## src/rtl/fp_pkg.sv

```systemverilog
// Shared widths, GRS bit positions, FSM states and result structs
// for the single-precision normalize/round stage.
package fp_pkg;

    localparam int EXP_W  = 8;
    localparam int FRAC_W = 23;
    localparam int MAN_W  = 27;
    localparam logic [EXP_W-1:0] EXP_MAX = 8'hFF;

    // Bit positions inside the 27-bit mantissa (1.23 + G/R/S)
    localparam int L_BIT = 3;
    localparam int G_BIT = 2;
    localparam int R_BIT = 1;
    localparam int S_BIT = 0;

    typedef enum logic [1:0] {
        ST_IDLE  = 2'd0,
        ST_NORM  = 2'd1,
        ST_ROUND = 2'd2,
        ST_DONE  = 2'd3
    } norm_state_t;

    typedef struct packed {
        logic              sign;
        logic [EXP_W-1:0]  exp;
        logic [FRAC_W-1:0] frac;
    } fp32_t;

    typedef struct packed {
        logic overflow;
        logic underflow;
        logic inexact;
    } fp_flags_t;

endpackage

```

## src/rtl/fp_round_rne.sv

```systemverilog
// Round-to-nearest-even on a normalized 27-bit mantissa and pack to binary32.
// Latency: combinational.
// Backpressure: none; the caller registers the outputs.
module fp_round_rne
    import fp_pkg::*;
(
    input  logic [MAN_W-1:0] man,
    input  logic [EXP_W:0]   exponent,
    input  logic             sign,
    output fp32_t            result,
    output fp_flags_t        flags
);

    logic              lsb, grd, rnd, stk, up;
    logic [FRAC_W+1:0] m_sum;
    logic [FRAC_W:0]   m_norm;
    logic [EXP_W:0]    exp_adj;
    logic [EXP_W-1:0]  field;
    logic              ovf, inx;

    assign lsb = man[L_BIT];
    assign grd = man[G_BIT];
    assign rnd = man[R_BIT];
    assign stk = man[S_BIT];
    assign up  = grd & (lsb | rnd | stk);

    assign m_sum = {1'b0, man[MAN_W-1:L_BIT]} + {{(FRAC_W+1){1'b0}}, up};

    always_comb begin
        m_norm  = m_sum[FRAC_W:0];
        exp_adj = exponent;
        // Rounding carried into a new integer bit: renormalize by one
        if (m_sum[FRAC_W+1]) begin
            m_norm  = m_sum[FRAC_W+1:1];
            exp_adj = exponent + (EXP_W+1)'(1);
        end

        inx   = grd | rnd | stk;
        ovf   = (exp_adj >= {1'b0, EXP_MAX});
        field = m_norm[FRAC_W] ? exp_adj[EXP_W-1:0] : '0;

        result.sign = sign;
        result.exp  = field;
        result.frac = m_norm[FRAC_W-1:0];
        if (ovf) begin
            result.exp  = EXP_MAX;
            result.frac = '0;
        end

        flags.overflow  = ovf;
        flags.inexact   = inx | ovf;
        flags.underflow = (result.exp == '0) & inx;
    end

endmodule

```

## src/rtl/fp_normalize_round.sv

```systemverilog
// Post-ALU normalize (one bit per cycle), round-to-nearest-even and binary32 pack.
// Latency: out_valid at accept edge + n + 2, n = left shifts (0..26).
// Backpressure: single op in flight; DONE holds outputs until out_ready, in_ready only in IDLE.
module fp_normalize_round
    import fp_pkg::*;
(
    input  logic             clk,
    input  logic             rst,
    input  logic             in_valid,
    output logic             in_ready,
    input  logic [MAN_W-1:0] in_mantissa,
    input  logic             in_carry,
    input  logic [EXP_W-1:0] in_exponent,
    input  logic             in_sign,
    output logic             out_valid,
    input  logic             out_ready,
    output logic [31:0]      out_result,
    output logic             out_overflow,
    output logic             out_underflow,
    output logic             out_inexact
);

    norm_state_t      state_q, state_d;
    logic [MAN_W:0]   man_q;
    logic [EXP_W:0]   exp_q;
    logic             sign_q;
    fp32_t            res_q;
    fp_flags_t        flags_q;

    fp32_t            rnd_result;
    fp_flags_t        rnd_flags;

    logic             norm_carry;
    logic             norm_stop;

    assign norm_carry = man_q[MAN_W];
    assign norm_stop  = norm_carry
                      | (man_q == '0)
                      | man_q[MAN_W-1]
                      | (exp_q == (EXP_W+1)'(1));

    fp_round_rne u_round (
        .man      (man_q[MAN_W-1:0]),
        .exponent (exp_q),
        .sign     (sign_q),
        .result   (rnd_result),
        .flags    (rnd_flags)
    );

    always_ff @(posedge clk) begin
        if (rst) begin
            state_q <= ST_IDLE;
        end else begin
            state_q <= state_d;
        end
    end

    always_comb begin
        state_d = state_q;
        case (state_q)
            ST_IDLE:  if (in_valid)  state_d = ST_NORM;
            ST_NORM:  if (norm_stop) state_d = ST_ROUND;
            ST_ROUND: state_d = ST_DONE;
            ST_DONE:  if (out_ready) state_d = ST_IDLE;
            default:  state_d = ST_IDLE;
        endcase
    end

    always_comb begin
        in_ready  = (state_q == ST_IDLE);
        out_valid = (state_q == ST_DONE);
    end

    always_ff @(posedge clk) begin
        if (rst) begin
            man_q   <= '0;
            exp_q   <= '0;
            sign_q  <= 1'b0;
            res_q   <= '0;
            flags_q <= '0;
        end else begin
            case (state_q)
                ST_IDLE: begin
                    if (in_valid) begin
                        man_q  <= {in_carry, in_mantissa};
                        // Exponent 0 behaves as 1 so subnormals never shift
                        exp_q  <= (in_exponent == '0) ? (EXP_W+1)'(1)
                                                      : {1'b0, in_exponent};
                        sign_q <= in_sign;
                    end
                end
                ST_NORM: begin
                    if (norm_carry) begin
                        // Right shift folds the two dropped bits into sticky
                        man_q <= {1'b0, man_q[MAN_W:2], man_q[1] | man_q[0]};
                        exp_q <= exp_q + (EXP_W+1)'(1);
                    end else if (!norm_stop) begin
                        man_q <= {man_q[MAN_W-1:0], 1'b0};
                        exp_q <= exp_q - (EXP_W+1)'(1);
                    end
                end
                ST_ROUND: begin
                    res_q   <= rnd_result;
                    flags_q <= rnd_flags;
                end
                default: ;
            endcase
        end
    end

    assign out_result    = res_q;
    assign out_overflow  = flags_q.overflow;
    assign out_underflow = flags_q.underflow;
    assign out_inexact   = flags_q.inexact;

endmodule

```

## config.mk

```make
export PLATFORM = ihp-sg13g2
export DESIGN_NAME = fp_normalize_round
export DESIGN_NICKNAME = d
export VERILOG_FILES = /design/src/rtl/fp_pkg.sv /design/src/rtl/fp_round_rne.sv /design/src/rtl/fp_normalize_round.sv
export SDC_FILE = /design/constraint.sdc
export NUM_CORES = 1
export LEC_CHECK = 0
export BUFFER_PORTS_ARGS = -buffer_cell sg13g2_buf_2
export CAP_MARGIN = 20
export CORE_ASPECT_RATIO = 1.1
export CORE_MARGIN = 20
export CORE_UTILIZATION = 54
export CTS_BUF_LIST = sg13g2_buf_4
export DETAILED_ROUTE_END_ITERATION = 8
export PLACE_DENSITY = 0.92
export REMOVE_ABC_BUFFERS = 1
export SYNTH_ARGS = -nofsm -noshare
export SYNTH_HDL_FRONTEND = slang
export SYNTH_SLANG_ARGS = --single-unit
```

## constraint.sdc

```tcl
create_clock -name clk -period 1.5 [get_ports clk]
set_input_delay 0.3 -clock clk [delete_from_list [all_inputs] [get_ports clk]]
set_output_delay 0.3 -clock clk [all_outputs]
set_load 0.005 [all_outputs]
```

* Word level (Yosys, flattened, before mapping) *
Index checks and enable logic that the tools add are counted.

word-level totals
  flip-flop bits (word level) = 75
  input bits = 41
  output and inout bits = 37
  word-level logic and storage cells = 60

cells by class
  $add $sub $neg = 3
  magnitude comparators = 1
  equal/unequal tests = 8
  muxes and demuxes = 17
  bitwise gates (word level) = 11
  reduce and logical (&&, ||, !) cells = 9

operators by type and width
  operator               count
  $mux W28               3
  $pmux W28 S2           1
  $mux W9                4
  $mux W31               1
  $logic_not A28 Y1      1
  $add A24 B1 Y25        1
  $mux W24               1
  $pmux W9 S2            1
  $logic_not A8 Y1       2
  $mux W8                2
  $add A9 B1 Y9 const B  1
  $eq A9 B1 Y1 const B   1
  $ge A9 B8 Y1 const B   1
  $or A1 B1 Y1           9
  $sub A9 B1 Y9 const B  1
  $pmux W2 S4            1
  $mux W2                3
  $reduce_and A3 Y1      2
  $eq A2 B2 Y1 const B   2
  $ne A2 B2 Y1 const B   2
  $reduce_and A2 Y1      2
  $ne A3 B3 Y1 const B   1
  $and A1 B1 Y1          2
  $eq A2 B1 Y1 const B   1
  3 further kinds        3

* Logic depth before layout (Yosys ltp) *
Gate-level depths: netlist (run 1).

  depth after elaboration = 9
  depth in mapped cells = 11
  depth with buffers taken out = 6

* Cells and area by module *
From an unflattened synthesis (run 1), not the netlist that was laid out.

unflattened totals
  cell total of the unflattened synthesis = 704
  area total of the unflattened synthesis = 10026.0 µm²

by module, submodules not included
  module              instances  cells each  area each (µm²)  seq. area each (µm²)
  fp_normalize_round  1          522         8220.7           3674.2
  fp_round_rne        1          182         1805.3           0.0

* Least setup slack after synthesis (run 1) *
OpenSTA, ideal clock, no wires.

  kind = reg-to-reg
  start = register man_q[4]
  end = register res_q, in the netlist out_result[19]
  library setup time = 0.128 ns
  data arrival time = 1.327 ns
  required time = 1.372 ns
  path slack = 0.045 ns
  stages on the path, launching flop included = 11
  buffers on the path = 4
  period minus slack after synthesis = 1.455 ns
  cells stage by stage = dfrbpq_1 buf_8 nand4_1 buf_4 nor4_2 nand4_1 mux2_1 nand3_1 buf_4 buf_8 o21ai_1

between the ends
  word-level cells in the longest chain between the ends = 4
  elaborated cells on any way between the ends = 5
  classes of those cells = add/sub (1); order compare (1); mux (3)

ends and longest elaborated chain
  element                 RTL line                   source
  from (decl)             fp_normalize_round.sv:24   logic [MAN_W:0] man_q;
  from (signal assigned)  fp_normalize_round.sv:85   man_q <= {in_carry, in_mantissa};
  from (signal assigned)  fp_normalize_round.sv:95   man_q <= {1'b0, man_q[MAN_W:2], man_q[1] | man_q[0]};
  from (signal assigned)  fp_normalize_round.sv:98   man_q <= {man_q[MAN_W-1:0], 1'b0};
  $add A24 B1 Y25 *       fp_round_rne.sv:27         assign m_sum = {1'b0, man[MAN_W-1:L_BIT]} + {{(FRAC_W+1){1'b0}}, up};
  $mux W9                 fp_round_rne.sv:33         if (m_sum[FRAC_W+1]) begin
  $ge A9 B8 Y1            fp_round_rne.sv:39         ovf = (exp_adj >= {1'b0, EXP_MAX});
  $mux W31 *              fp_round_rne.sv:45         if (ovf) begin
  to (signal assigned)    fp_normalize_round.sv:103  res_q <= rnd_result;
  to (decl)               fp_normalize_round.sv:27   fp32_t res_q;

Every way passes the cells marked *; elsewhere a longest branch is shown, timed or not.
A chain may end at the register's enable or synchronous reset.

* Worst setup path in the final report (run 1) *
  start = register man_q[4]
  end = register exp_q[6]

between the ends
  word-level cells in the longest chain between the ends = 6

ends and longest elaborated chain
  element                             RTL line                  source
  $logic_not A28 Y1                   fp_normalize_round.sv:38  | (man_q == '0)
  $or A1 B1 Y1                        fp_normalize_round.sv:38
  $or A1 B1 Y1                        fp_normalize_round.sv:39  | man_q[MAN_W-1]
  $or A1 B1 Y1                        fp_normalize_round.sv:40  | (exp_q == (EXP_W+1)'(1));
  $ne A3 B3 Y1 (no source line)       --
  $reduce_and A3 Y1 (no source line)  --
  to (signal assigned)                fp_normalize_round.sv:87  exp_q <= (in_exponent == '0) ? (EXP_W+1)'(1)
  to (signal assigned)                fp_normalize_round.sv:96  exp_q <= exp_q + (EXP_W+1)'(1);
  to (signal assigned)                fp_normalize_round.sv:99  exp_q <= exp_q - (EXP_W+1)'(1);
  to (decl)                           fp_normalize_round.sv:25  logic [EXP_W:0] exp_q;

No other way between the ends.

==> results of run 1 <==
layer usage:
layer / wire, um / track usage (%)
Metal4: 2880 / 0.932
Metal5: 45 / 0
Metal2: 12300 / 26.0
Metal3: 8960 / 13.5
critical path: stages (launching register included):
cell	delay, ns
dfrbpq_1	0.20
buf_4	0.10
nor4_2	0.16
and4_1	0.20
a221oi_1	0.07
buf_2	0.11
o21ai_1	0.15
buf_2	0.17
buf_8	0.10
nor3_1	0.05
nor4_1	0.19
synth_stat cells, types with 4 or more instances:
| cell type | count |
|---|---|
| a21o_1 | 5 |
| nand2b_1 | 8 |
| nor2_1 | 52 |
| a21oi_1 | 67 |
| buf_8 | 12 |
| nand2_1 | 75 |
| buf_1 | 39 |
| nor4_1 | 13 |
| buf_2 | 24 |
| or3_1 | 29 |
| nand4_1 | 15 |
| inv_1 | 12 |
| xor2_1 | 14 |
| and4_1 | 6 |
| nand3_1 | 11 |
| nor2b_1 | 10 |
| xnor2_1 | 14 |
| and2_1 | 14 |
| buf_4 | 6 |
| a221oi_1 | 31 |
| or2_1 | 8 |
| o21ai_1 | 49 |
| dfrbpq_1 | 75 |
| and3_1 | 6 |
| nor3_1 | 19 |
| a22oi_1 | 4 |
state kept, by name, summed over array words and instances, names as in the netlist:
signal,flops
out_inexact,1
state_q,2
out_overflow,1
out_result,32
out_underflow,1
man_q,28
exp_q,9
sign_q,1
repair_timing:
| action | in CTS | in global routing |
|---|---|---|
| setup endpoints to repair | 67 | 72 |
| pin swaps | 25 | 76 |
| setup buffers | 9 | 13 |
| gates resized for setup | 21 | 103 |
power groups by stage:
stage	Combinational, W	Clock (W)	Sequential (W)
2_1_floorplan	0.000935	0	0.00335
3_3_place_gp	0.00177	0	0.00325
3_5_place_dp	0.00185	0	0.00327
4_1_cts	0.00192	0.000902	0.00324
5_1_grt	0.00258	0.000986	0.00329
6_report	0.00241	0.000902	0.00327
through the flow:
step | hold WS, ns | setup TNS, ns | power (W) | worst slack (ns) | instance area, um^2
CTS | 0.166 | -0.745 | 0.00606 | -0.0493 | 11100
floorplan | 0.267 | -75.50 | 0.00428 | -1.64 | 8840
detailed placement | 0.277 | -2.57 | 0.00511 | -0.0984 | 10700
global route | 0.157 | -11.00 | 0.00685 | -0.270 | 11900
global placement | 0.271 | -0.0641 | 0.00502 | -0.0196 | 10700
finish | 0.180 | -5.23 | 0.00658 | -0.135 | 11900
worst min path at each step:
| stage | startpoint | end | slack, ns | depth (start not counted) |
|---|---|---|---|---|
| after detailed placement | out_result[8] | out_result[8] | 0.28 | 2 |
| after global routing | in_sign | sign_q | 0.16 | 3 |
| final | in_sign | sign_q | 0.18 | 3 |
| after global placement | out_result[6] | out_result[6] | 0.27 | 2 |
| after floorplan | sign_q | out_result[31] | 0.27 | 2 |
| after CTS | in_sign | sign_q | 0.17 | 3 |
cell type report:
cell class,instances,area [um^2]
Clock buffer,17,247
Clock inverter,5,27.2
Fill cell,668,4460
Inverter,12,67.1
Multi-Input combinational cell,459,4840
Sequential cell,75,3690
Tie cell,75,544
Timing Repair Buffer,224,2510
cells by family (layout without fill, tap and decap cells):
logic type             after synthesis  after routing  synth area share (%)
XOR/XNOR                            28             28                  4.43
multiplexers                         3              3                 0.593
buffers and inverters               93            258                  10.2
AO/OA/AOI/OAI                      157            157                  17.7
AND/OR/NAND/NOR                    271            271                  27.0
flip-flops                          75             75                  40.0
other                                1             75                0.0791
==> metrics.cfg, run 1 <==
[worst_setup_path]
critPathArrivalTime_ns = 1.77
crit_required_ns = 1.64
ff2ff_path_depth = 10
startpoint_type = register
reg2reg_to = exp_q[6]
r2r_slack_ns = -0.14
startpoint = man_q[4]
critPathKind = register to register
path_max_fanout = 6
crit_end = exp_q[6]
cp-end-kind = register
r2r_start = man_q[4]

[pwr]
ir_drop_mv = 9.02
p_comb_share_pct = 36.7
p_leak_nw = 374
p_seq_share_pct = 49.6
p_int_w = 0.00466
power.clock.fraction_pct = 13.7
swShare_pct = 29.2
p_per_area_nw_per_um2 = 552
power_switching_w = 0.00192

[run_status]
violations = max-fanout violations, negative setup slack
status = complete, but fails checks

[drt]
avgRoutedWirePerCell_um = 27.9
first_pass_iters = 5
vias = 5747
drt_iter0_drc = 661
postRouteAntennaNets = 0
routed_wirelength_um = 24200
drc_errors = 0
vias_per_cell = 6.63

[flow_run]
maxCapViolCount = 0

[clock_tree]
htree_num_levels = 4
insertion_delay_ns = 0.30
clock-root-buffer = buf_4
cts_tree = done
path_clk_slew_ns = 0.05
ctsHoldBuffers = 0
cts_buffers = 17
cts.sinks = 75
clock_path_buffers = 2

[floorplanning]
core_um2 = 16400
initial_utilization_pct = 56.0
nWellTaps = 0
die_h_um = 177
die_w_um = 164
io-pin-count = 78
rows = 35
dieArea_um2 = 29000

[synth]
synth_area_leaders = dfrbpq_1, a21oi_1, nand2_1
synth_cells = 628
yosysSeqAreaShare_pct = 40.0
avgSynthCellArea_um2 = 14.6
yosysUniqueCellTypes = 32
yosysTopAreaCell = dfrbpq_1
netlist.area_leader.share_pct = 40.0
ys.flop_type = dfrbpq_1
yosysWarnings = 1
ys_seq_elements = 75
syn_area_um2 = 9180

[layout]
mostFrequentLayoutCells = buf_1, buf_2, tiehi
diodes = 0
final_common_cell = buf_1
final_cells = 867
fin_nets = 905
drive_above_1_share_pct = 24.5
area_growth_pct = 30.0
postLayoutCoreUtil_pct = 72.8

[hold_path]
worstHoldPathType = input pin to register

[sta]
setup_ws_ns = -0.135
slew_headroom_pct = 85.2
skew_ns = 0.0133
finalSetupViolCount = 60
drv_slew = 0
final-hold-violation-count = 0
post-route-period-util_pct = 109
rsz0062_at_grt = yes
tightestPinTransition_ns = 0.371
period_needed_ns = 1.64
drv_fanout = 1
fmax_ghz = 0.612

[placed_design]
gp_congestion = 0.516
port_buffers = 77
dp_hpwl_um = 16600
place_inst = 828

[grt]
antenna_found_initial = 0
grt_max_degree = 17
grt_pass1_wl_um = 32900
grt_overflow = 0
track_usage_pct = 9.76
grt_pass1_vias = 5076

(Power assumes the default switching activity.)
==> inputs of run 2 (changes only) <==
Settings changed: ABC_AREA from default to 1, CORE_UTILIZATION 54 to 53, PLACE_DENSITY 0.92 to 0.91, SKIP_LAST_GASP from default to 1.
==> run 2 against run 1 <==
Against the previous run:
- combinational power down 20%
- sequential share of layout area rose by 1.3 points
- register-to-register slack worse by 0.71 ns
- the flow still finishes with violations (max-fanout violations, negative setup slack)
- first-iteration DRC count shrank 11%
- total power decreased by 8.1%
==> metrics.cfg, run 2 <==
[floorplanning]
nWellTaps = 0  ; unchanged
core_um2 = 15500  ; was 16400 um^2
die_h_um = 173  ; was 177 um
io-pin-count = 78  ; unchanged
dieArea_um2 = 27900  ; was 29000 um^2
rows = 34  ; was 35
die_w_um = 161  ; was 164 um
initial_utilization_pct = 55.1  ; was 56.0%

[grt]
grt_pass1_vias = 5155  ; was 5076
track_usage_pct = 10.0  ; was 9.76%
grt_max_degree = 17  ; unchanged
antenna_found_initial = 0  ; unchanged
grt_overflow = 0  ; unchanged
grt_pass1_wl_um = 32800  ; was 32900 um
grt-busiest-layer = Metal2  ; unchanged
use_metal3_pct = 13.0  ; was 13.5%
use_metal2_pct = 27.8  ; was 26.0%
grt_util_metal4_pct = 1.02  ; was 0.932%

[sta]
fmax_ghz = 0.427  ; was 0.612 GHz
skew_ns = 0.0126  ; was 0.0133 ns
final-hold-violation-count = 0  ; unchanged
hold_ws_ns = 0.208  ; was 0.180 ns
period_needed_ns = 2.34  ; was 1.64 ns
drv_fanout = 1  ; unchanged
slew_headroom_pct = 88.5  ; was 85.2%
setup_ws_ns = -0.844  ; was -0.135 ns
rsz0062_at_grt = yes  ; unchanged
tightestPinTransition_ns = 0.287  ; was 0.371 ns
post-route-period-util_pct = 156  ; was 109%
drv_slew = 0  ; unchanged
finalSetupTns_ns = -36.89  ; was -5.23 ns
finalSetupViolCount = 71  ; was 60

[clock_tree]
path_clk_slew_ns = 0.04  ; was 0.05 ns
clock-root-buffer = buf_4  ; unchanged
cts_tree = done  ; unchanged
ctsHoldBuffers = 0  ; unchanged
cts_buffers = 17  ; unchanged
clock_path_buffers = 2  ; unchanged
cts.sinks = 75  ; unchanged
insertion_delay_ns = 0.29  ; was 0.30 ns
htree_num_levels = 4  ; unchanged

[drt]
postRouteAntennaNets = 0  ; unchanged
drc_errors = 0  ; unchanged
drt_iter0_drc = 587  ; was 661
avgRoutedWirePerCell_um = 25.1  ; was 27.9 um
vias = 5558  ; was 5747
routed_wirelength_um = 22700  ; was 24200 um
first_pass_iters = 5  ; unchanged
vias_per_cell = 6.16  ; was 6.63

[layout]
area_growth_pct = 33.5  ; was 30.0%
fin_nets = 941  ; was 905
n_fill_cell = 680  ; was 668
drive_above_1_share_pct = 25.6  ; was 24.5%
final_common_cell = buf_1  ; unchanged
mostFrequentLayoutCells = buf_1, buf_2, tiehi  ; unchanged
largest_reg_flops = 32  ; unchanged
diodes = 0  ; unchanged

[run_status]
violations = max-fanout violations, negative setup slack  ; unchanged
status = complete, but fails checks  ; unchanged

[worst_setup_path]
r2r_slack_ns = -0.84  ; was -0.14 ns
cp_slowest_cell = dfrbpq_2  ; was dfrbpq_1
critPathArrivalTime_ns = 2.50  ; was 1.77 ns
path_max_fanout = 8  ; was 6
critPathKind = register to register  ; unchanged
cpMostUsedCell = nand2_2  ; was buf_2
critPathBufInv = 3  ; was 4
ff2ff_path_depth = 20  ; was 10
cp_slowest_stage_delay_ns = 0.20  ; about the same
startpoint_type = register  ; unchanged
cp_cell_sequence = nand2_2 > nor3_2 > nand4_1 > nor3_2 > nand4_1 > nor3_2 > nand3_1 > buf_2 > nor3_2 > buf_8 > nand3_1 > nand2_2 > nand2_2 > nor2_2 > nand2_2 > nand2_2 > nor2_2 > buf_8 > nand2_2 > a21oi_2  ; was buf_4 > nor4_2 > and4_1 > a221oi_1 > buf_2 > o21ai_1 > buf_2 > buf_8 > nor3_1 > nor4_1
crit_required_ns = 1.66  ; was 1.64 ns
cp_top_family = simple AND/OR/NAND/NOR gates  ; unchanged
reg2reg_to = out_result[6]  ; was exp_q[6]
cp-end-kind = register  ; unchanged
r2r_start = man_q[2]  ; was man_q[4]

[placed_design]
gp_congestion = 0.511  ; was 0.516
port_buffers = 77  ; unchanged
dp_hpwl_um = 16000  ; was 16600 um

[pwr]
ir_drop_mv = 6.31  ; was 9.02 mV
p_leak_nw = 336  ; was 374 nW
p_per_area_nw_per_um2 = 531  ; was 552 nW/um^2

[synth]
ys_seq_elements = 75  ; unchanged
synth_area_leaders = dfrbpq_1, a21oi_1, o21ai_1  ; was dfrbpq_1, a21oi_1, nand2_1
synth_most_common_cell = dfrbpq_1
yosysUniqueCellTypes = 34  ; was 32
yosysWarnings = 1  ; unchanged
avgSynthCellArea_um2 = 14.4  ; was 14.6 um^2
synth_cells = 593  ; was 628
ys.flop_type = dfrbpq_1  ; unchanged
yosysTopAreaCell = dfrbpq_1  ; unchanged
ys_top_cells_by_count = dfrbpq_1, nand2_1, a21oi_1  ; unchanged
netlist.area_leader.share_pct = 43.0  ; was 40.0%
syn_area_um2 = 8540  ; was 9180 um^2
yosysSeqAreaShare_pct = 43.0  ; was 40.0%

[flow_run]
maxCapViolCount = 0  ; unchanged

[hold_path]
whs_path_depth = 3  ; unchanged
worstHoldPathType = input pin to register  ; unchanged
hp-start = in_sign  ; unchanged
hold_end = sign_q  ; unchanged

==> run 2: cell count changes after synthesis, sizes merged, moves of 11 or more <==
cell | previous run | this run
a21oi | 68 | 83
buf | 81 | 39
inv | 12 | 61
nand2 | 75 | 89
nor3 | 19 | 8
or3 | 29 | 0
xor2 | 14 | 1
==> run 2: worst reg2reg max path: stages, from the launching register on <==
cell      delay, ns
dfrbpq_2       0.20
nand2_2        0.07
nor3_2         0.15
nand4_1        0.18
nor3_2         0.11
nand4_1        0.18
nor3_2         0.14
nand3_1        0.14
buf_2          0.11
nor3_2         0.14
buf_8          0.12
nand3_1        0.10
nand2_2        0.06
nand2_2        0.05
nor2_2         0.06
nand2_2        0.06
nand2_2        0.05
nor2_2         0.08
buf_8          0.13
nand2_2        0.04
a21oi_2        0.05
==> run 2: repair_timing <==
action	CTS	global route
setup buffers	17	9
gates resized for setup	38	33
setup endpoints to repair	70	71
pin swaps	10	23
hold endpoints to repair	0	0
==> run 2: cell type report <==
class | instances | area (um^2) | share of cell area [%]
multi-input cells | 415 | 4180 | 36.7
clock buffers | 17 | 247 | 2.17
clock inverters | 5 | 27.2 | 0.239
inverters | 61 | 352 | 3.09
repair buffers | 255 | 2360 | 20.7
flip-flops and latches | 75 | 3680 | 32.3
tie cells | 75 | 544 | 4.78
==> run 2: how the worst max path moves through the flow <==
stage / start / endpoint / slack (ns) / cells after the start
floorplan: man_q[2] / out_result[0] / -1.42 / 17
global placement: man_q[3] / out_result[25] / -0.64 / 19
detailed placement: man_q[2] / out_result[30] / -0.73 / 19
CTS: man_q[3] / out_result[26] / -0.68 / 19
global route: man_q[2] / out_underflow / -1.01 / 20
finish: man_q[2] / out_result[6] / -0.84 / 20
==> run 2: logic make-up after synthesis <==
family | synth area share (%)
DFF | 43.0
and+or+nand+nor | 22.5
xor gates and xnor gates | 2.72
buffers and inverters | 9.52
other | 0.0850
AOI/OAI and AO/OA | 22.1
==> run 2: stage by stage <==
step / power [W] / util [%] / instance area, um^2 / setup WS [ns] / std cells
detailed placement: 0.00484 / 68.7 / 10600 / -0.729 / 859
floorplan: 0.00407 / - / 8600 / -1.42 / 626
finish: 0.00605 / 73.6 / 11400 / -0.844 / 903
global route: 0.00630 / 73.6 / 11400 / -1.01 / 903
CTS: 0.00584 / 72.5 / 11200 / -0.681 / 898
global placement: 0.00476 / 68.7 / 10600 / -0.641 / 859
==> run 2: per-layer routing <==
layer   share of wire, %  wire (um)
Metal5              0.14         31
Metal4                12       2720
Metal3                36       8250
Metal2                52      11700
==> run 2: power by group <==
part,internal (W),switching (W)
clock,0.000423,0.000492
sequential,0.00308,0.000129
combinational,0.000835,0.00109
==> inputs of run 3 (changes only) <==
Settings changed: CORE_UTILIZATION 53 to 35, PLACE_DENSITY 0.91 to 0.68.
==> run 3 against run 2 <==
Against the previous run:
- the flow still finishes with violations (max-fanout violations, negative setup slack)
- sequential share of layout area down 0.91 points
- largest power group unchanged
- fmax up 6.7%
- critical path type unchanged
- critical endpoint is now out_result[11]
- cell count up 2.8%
- highest routed layer is now Metal4
- global-route usage down 2.8 points
==> metrics.cfg, run 3 (synthesis gave the netlist of run 2 again) <==
[floorplanning]
io-pin-count = 78  ; unchanged
core_um2 = 23500  ; was 15500 um^2
nWellTaps = 0  ; unchanged
dieArea_um2 = 38500  ; was 27900 um^2
initial_utilization_pct = 36.3  ; was 55.1%
die_w_um = 189  ; was 161 um
rows = 42  ; was 34
die_h_um = 204  ; was 173 um

[layout]
mostFrequentLayoutCells = buf_1, buf_2, tiehi  ; unchanged
drive_above_1_share_pct = 25.8  ; was 25.6%
area_growth_pct = 37.2  ; was 33.5%
diodes = 0  ; unchanged
largest_reg_flops = 32  ; unchanged
final_common_cell = buf_1  ; unchanged
fin_nets = 966  ; was 941
n_fill_cell = 1453  ; was 680

[grt]
grt_pass1_vias = 5122  ; was 5155
antenna_found_initial = 0  ; unchanged
track_usage_pct = 7.18  ; was 10.0%
grt_overflow = 0  ; unchanged
grt_pass1_wl_um = 31900  ; was 32800 um
grt_max_degree = 17  ; unchanged

[pwr]
p_per_area_nw_per_um2 = 512  ; was 531 nW/um^2
ir_drop_mv = 13.3  ; was 6.31 mV
p_leak_nw = 792  ; was 336 nW

[run_status]
status = complete, but fails checks  ; unchanged
violations = max-fanout violations, negative setup slack  ; unchanged

[placed_design]
dp_hpwl_um = 15900  ; was 16000 um
post-place-ws_ns = -0.649  ; was -0.729 ns
port_buffers = 77  ; unchanged
gp_congestion = 0.503  ; was 0.511

[sta]
fmax_ghz = 0.455  ; was 0.427 GHz
tightestPinTransition_ns = 0.289  ; was 0.287 ns
post-route-period-util_pct = 146  ; was 156%
final-hold-violation-count = 0  ; unchanged
drv_slew = 0  ; unchanged
finalSetupTns_ns = -24.27  ; was -36.89 ns
slew_headroom_pct = 88.5  ; about the same
finalSetupViolCount = 68  ; was 71
rsz0062_at_grt = yes  ; unchanged
drv_fanout = 1  ; unchanged
setup_ws_ns = -0.696  ; was -0.844 ns
period_needed_ns = 2.20  ; was 2.34 ns
skew_ns = 0.0143  ; was 0.0126 ns

[drt]
postRouteAntennaNets = 0  ; unchanged
first_pass_iters = 4  ; was 5
drt_iter0_drc = 207  ; was 587
vias = 4944  ; was 5558
vias_per_cell = 5.33  ; was 6.16
routed_wirelength_um = 20100  ; was 22700 um
drc_errors = 0  ; unchanged
avgRoutedWirePerCell_um = 21.7  ; was 25.1 um

[worst_setup_path]
path_max_fanout = 8  ; unchanged
critPathKind = register to register  ; unchanged
ff2ff_path_depth = 23  ; was 20
reg2reg_to = out_result[11]  ; was out_result[6]
r2r_start = man_q[3]  ; was man_q[2]
crit_required_ns = 1.66  ; about the same
cp-end-kind = register  ; unchanged
r2r_slack_ns = -0.70  ; was -0.84 ns
critPathArrivalTime_ns = 2.36  ; was 2.50 ns
startpoint_type = register  ; unchanged

[hold_path]
whs_path_depth = 3  ; unchanged
hold_end = man_q[27]  ; was sign_q
hp-start = in_carry  ; was in_sign
worstHoldPathType = input pin to register  ; unchanged

[clock_tree]
ctsHoldBuffers = 0  ; unchanged
htree_num_levels = 4  ; unchanged
insertion_delay_ns = 0.30  ; was 0.29 ns
cts.sinks = 75  ; unchanged
clock_path_buffers = 2  ; unchanged
cts_buffers = 17  ; unchanged
clock-root-buffer = buf_4  ; unchanged
cts_tree = done  ; unchanged
path_clk_slew_ns = 0.05  ; was 0.04 ns

[flow_run]
maxCapViolCount = 0  ; unchanged

run 3: changes by cell type in the layout (fill, tap and decap cells not counted), moves of 3 or more:
cell / delta
buf_1: +17
buf_16: +3
buf_2: +6
buf_4: -3
nand2_1: -5
nand2_2: +5
run 3: area by class of cell:
| cell class | instances | area, um^2 | area share (%) |
|---|---|---|---|
| clock buffers | 17 | 247 | 2.11 |
| repair buffers | 280 | 2680 | 22.9 |
| clock inverters | 5 | 27.2 | 0.232 |
| tie cells | 75 | 544 | 4.65 |
| flip-flops and latches | 75 | 3680 | 31.4 |
| multi-input cells | 415 | 4190 | 35.8 |
| inverters | 61 | 345 | 2.94 |
run 3: repair_timing:
action	in CTS	in global routing
pin swaps	15	12
gates resized for setup	43	28
setup endpoints to repair	70	70
setup buffers	27	10
run 3: worst max path at each step:
| stage | start | end |
|---|---|---|
| after global routing | man_q[3] | out_result[13] |
| after detailed placement | man_q[3] | out_result[14] |
| after global placement | man_q[3] | out_result[13] |
| after floorplan | man_q[2] | out_result[0] |
| final | man_q[3] | out_result[11] |
| after CTS | man_q[3] | out_result[14] |
run 3: per-stage QoR:
stage / hold WS, ns / power (W) / cell area, um^2 / cells / utilization, %
final: 0.189 / 0.00599 / 11700 / 928 / 49.7
after global routing: 0.157 / 0.00632 / 11700 / 928 / 49.7
after CTS: 0.170 / 0.00595 / 11500 / 925 / 48.9
after detailed placement: 0.290 / 0.00488 / 10800 / 876 / 45.9
after global placement: 0.279 / 0.00487 / 10800 / 876 / 45.9
after floorplan: 0.271 / 0.00407 / 8600 / 626 / -
run 3: worst max-delay path: stages, from the launching register on:
cell and delay [ns]:
dfrbpq_2 0.19, nand2_2 0.06, nor3_2 0.08, nand4_1 0.11, buf_2 0.11, nor3_2 0.08, nand4_1 0.17, nor3_2 0.12
nand3_1 0.10, buf_4 0.10, nor2_2 0.06, nand3_1 0.11, buf_8 0.12, nand2_2 0.03, nand2_2 0.06, nand2_2 0.04
nor2b_2 0.03, nand2_2 0.04, nand2_2 0.05, nor2_2 0.10, buf_8 0.12, buf_16 0.08, nand2_2 0.04, a21oi_2 0.06
run 3: layer usage:
metal   wire, um  vias to the layer above  GRT usage [%]
Metal5         0                        -              0
Metal4       659                        0              0
Metal3      8330                      114           10.8
Metal2     11100                     2163           18.9
Metal1         -                     2667              -
run 3: power by group:
part / switching (W) / internal [W]
Clock: 0.000496 / 0.000423
Sequential: 0.000102 / 0.00308
Combinational: 0.00100 / 0.000888
Total: 0.00160 / 0.00439
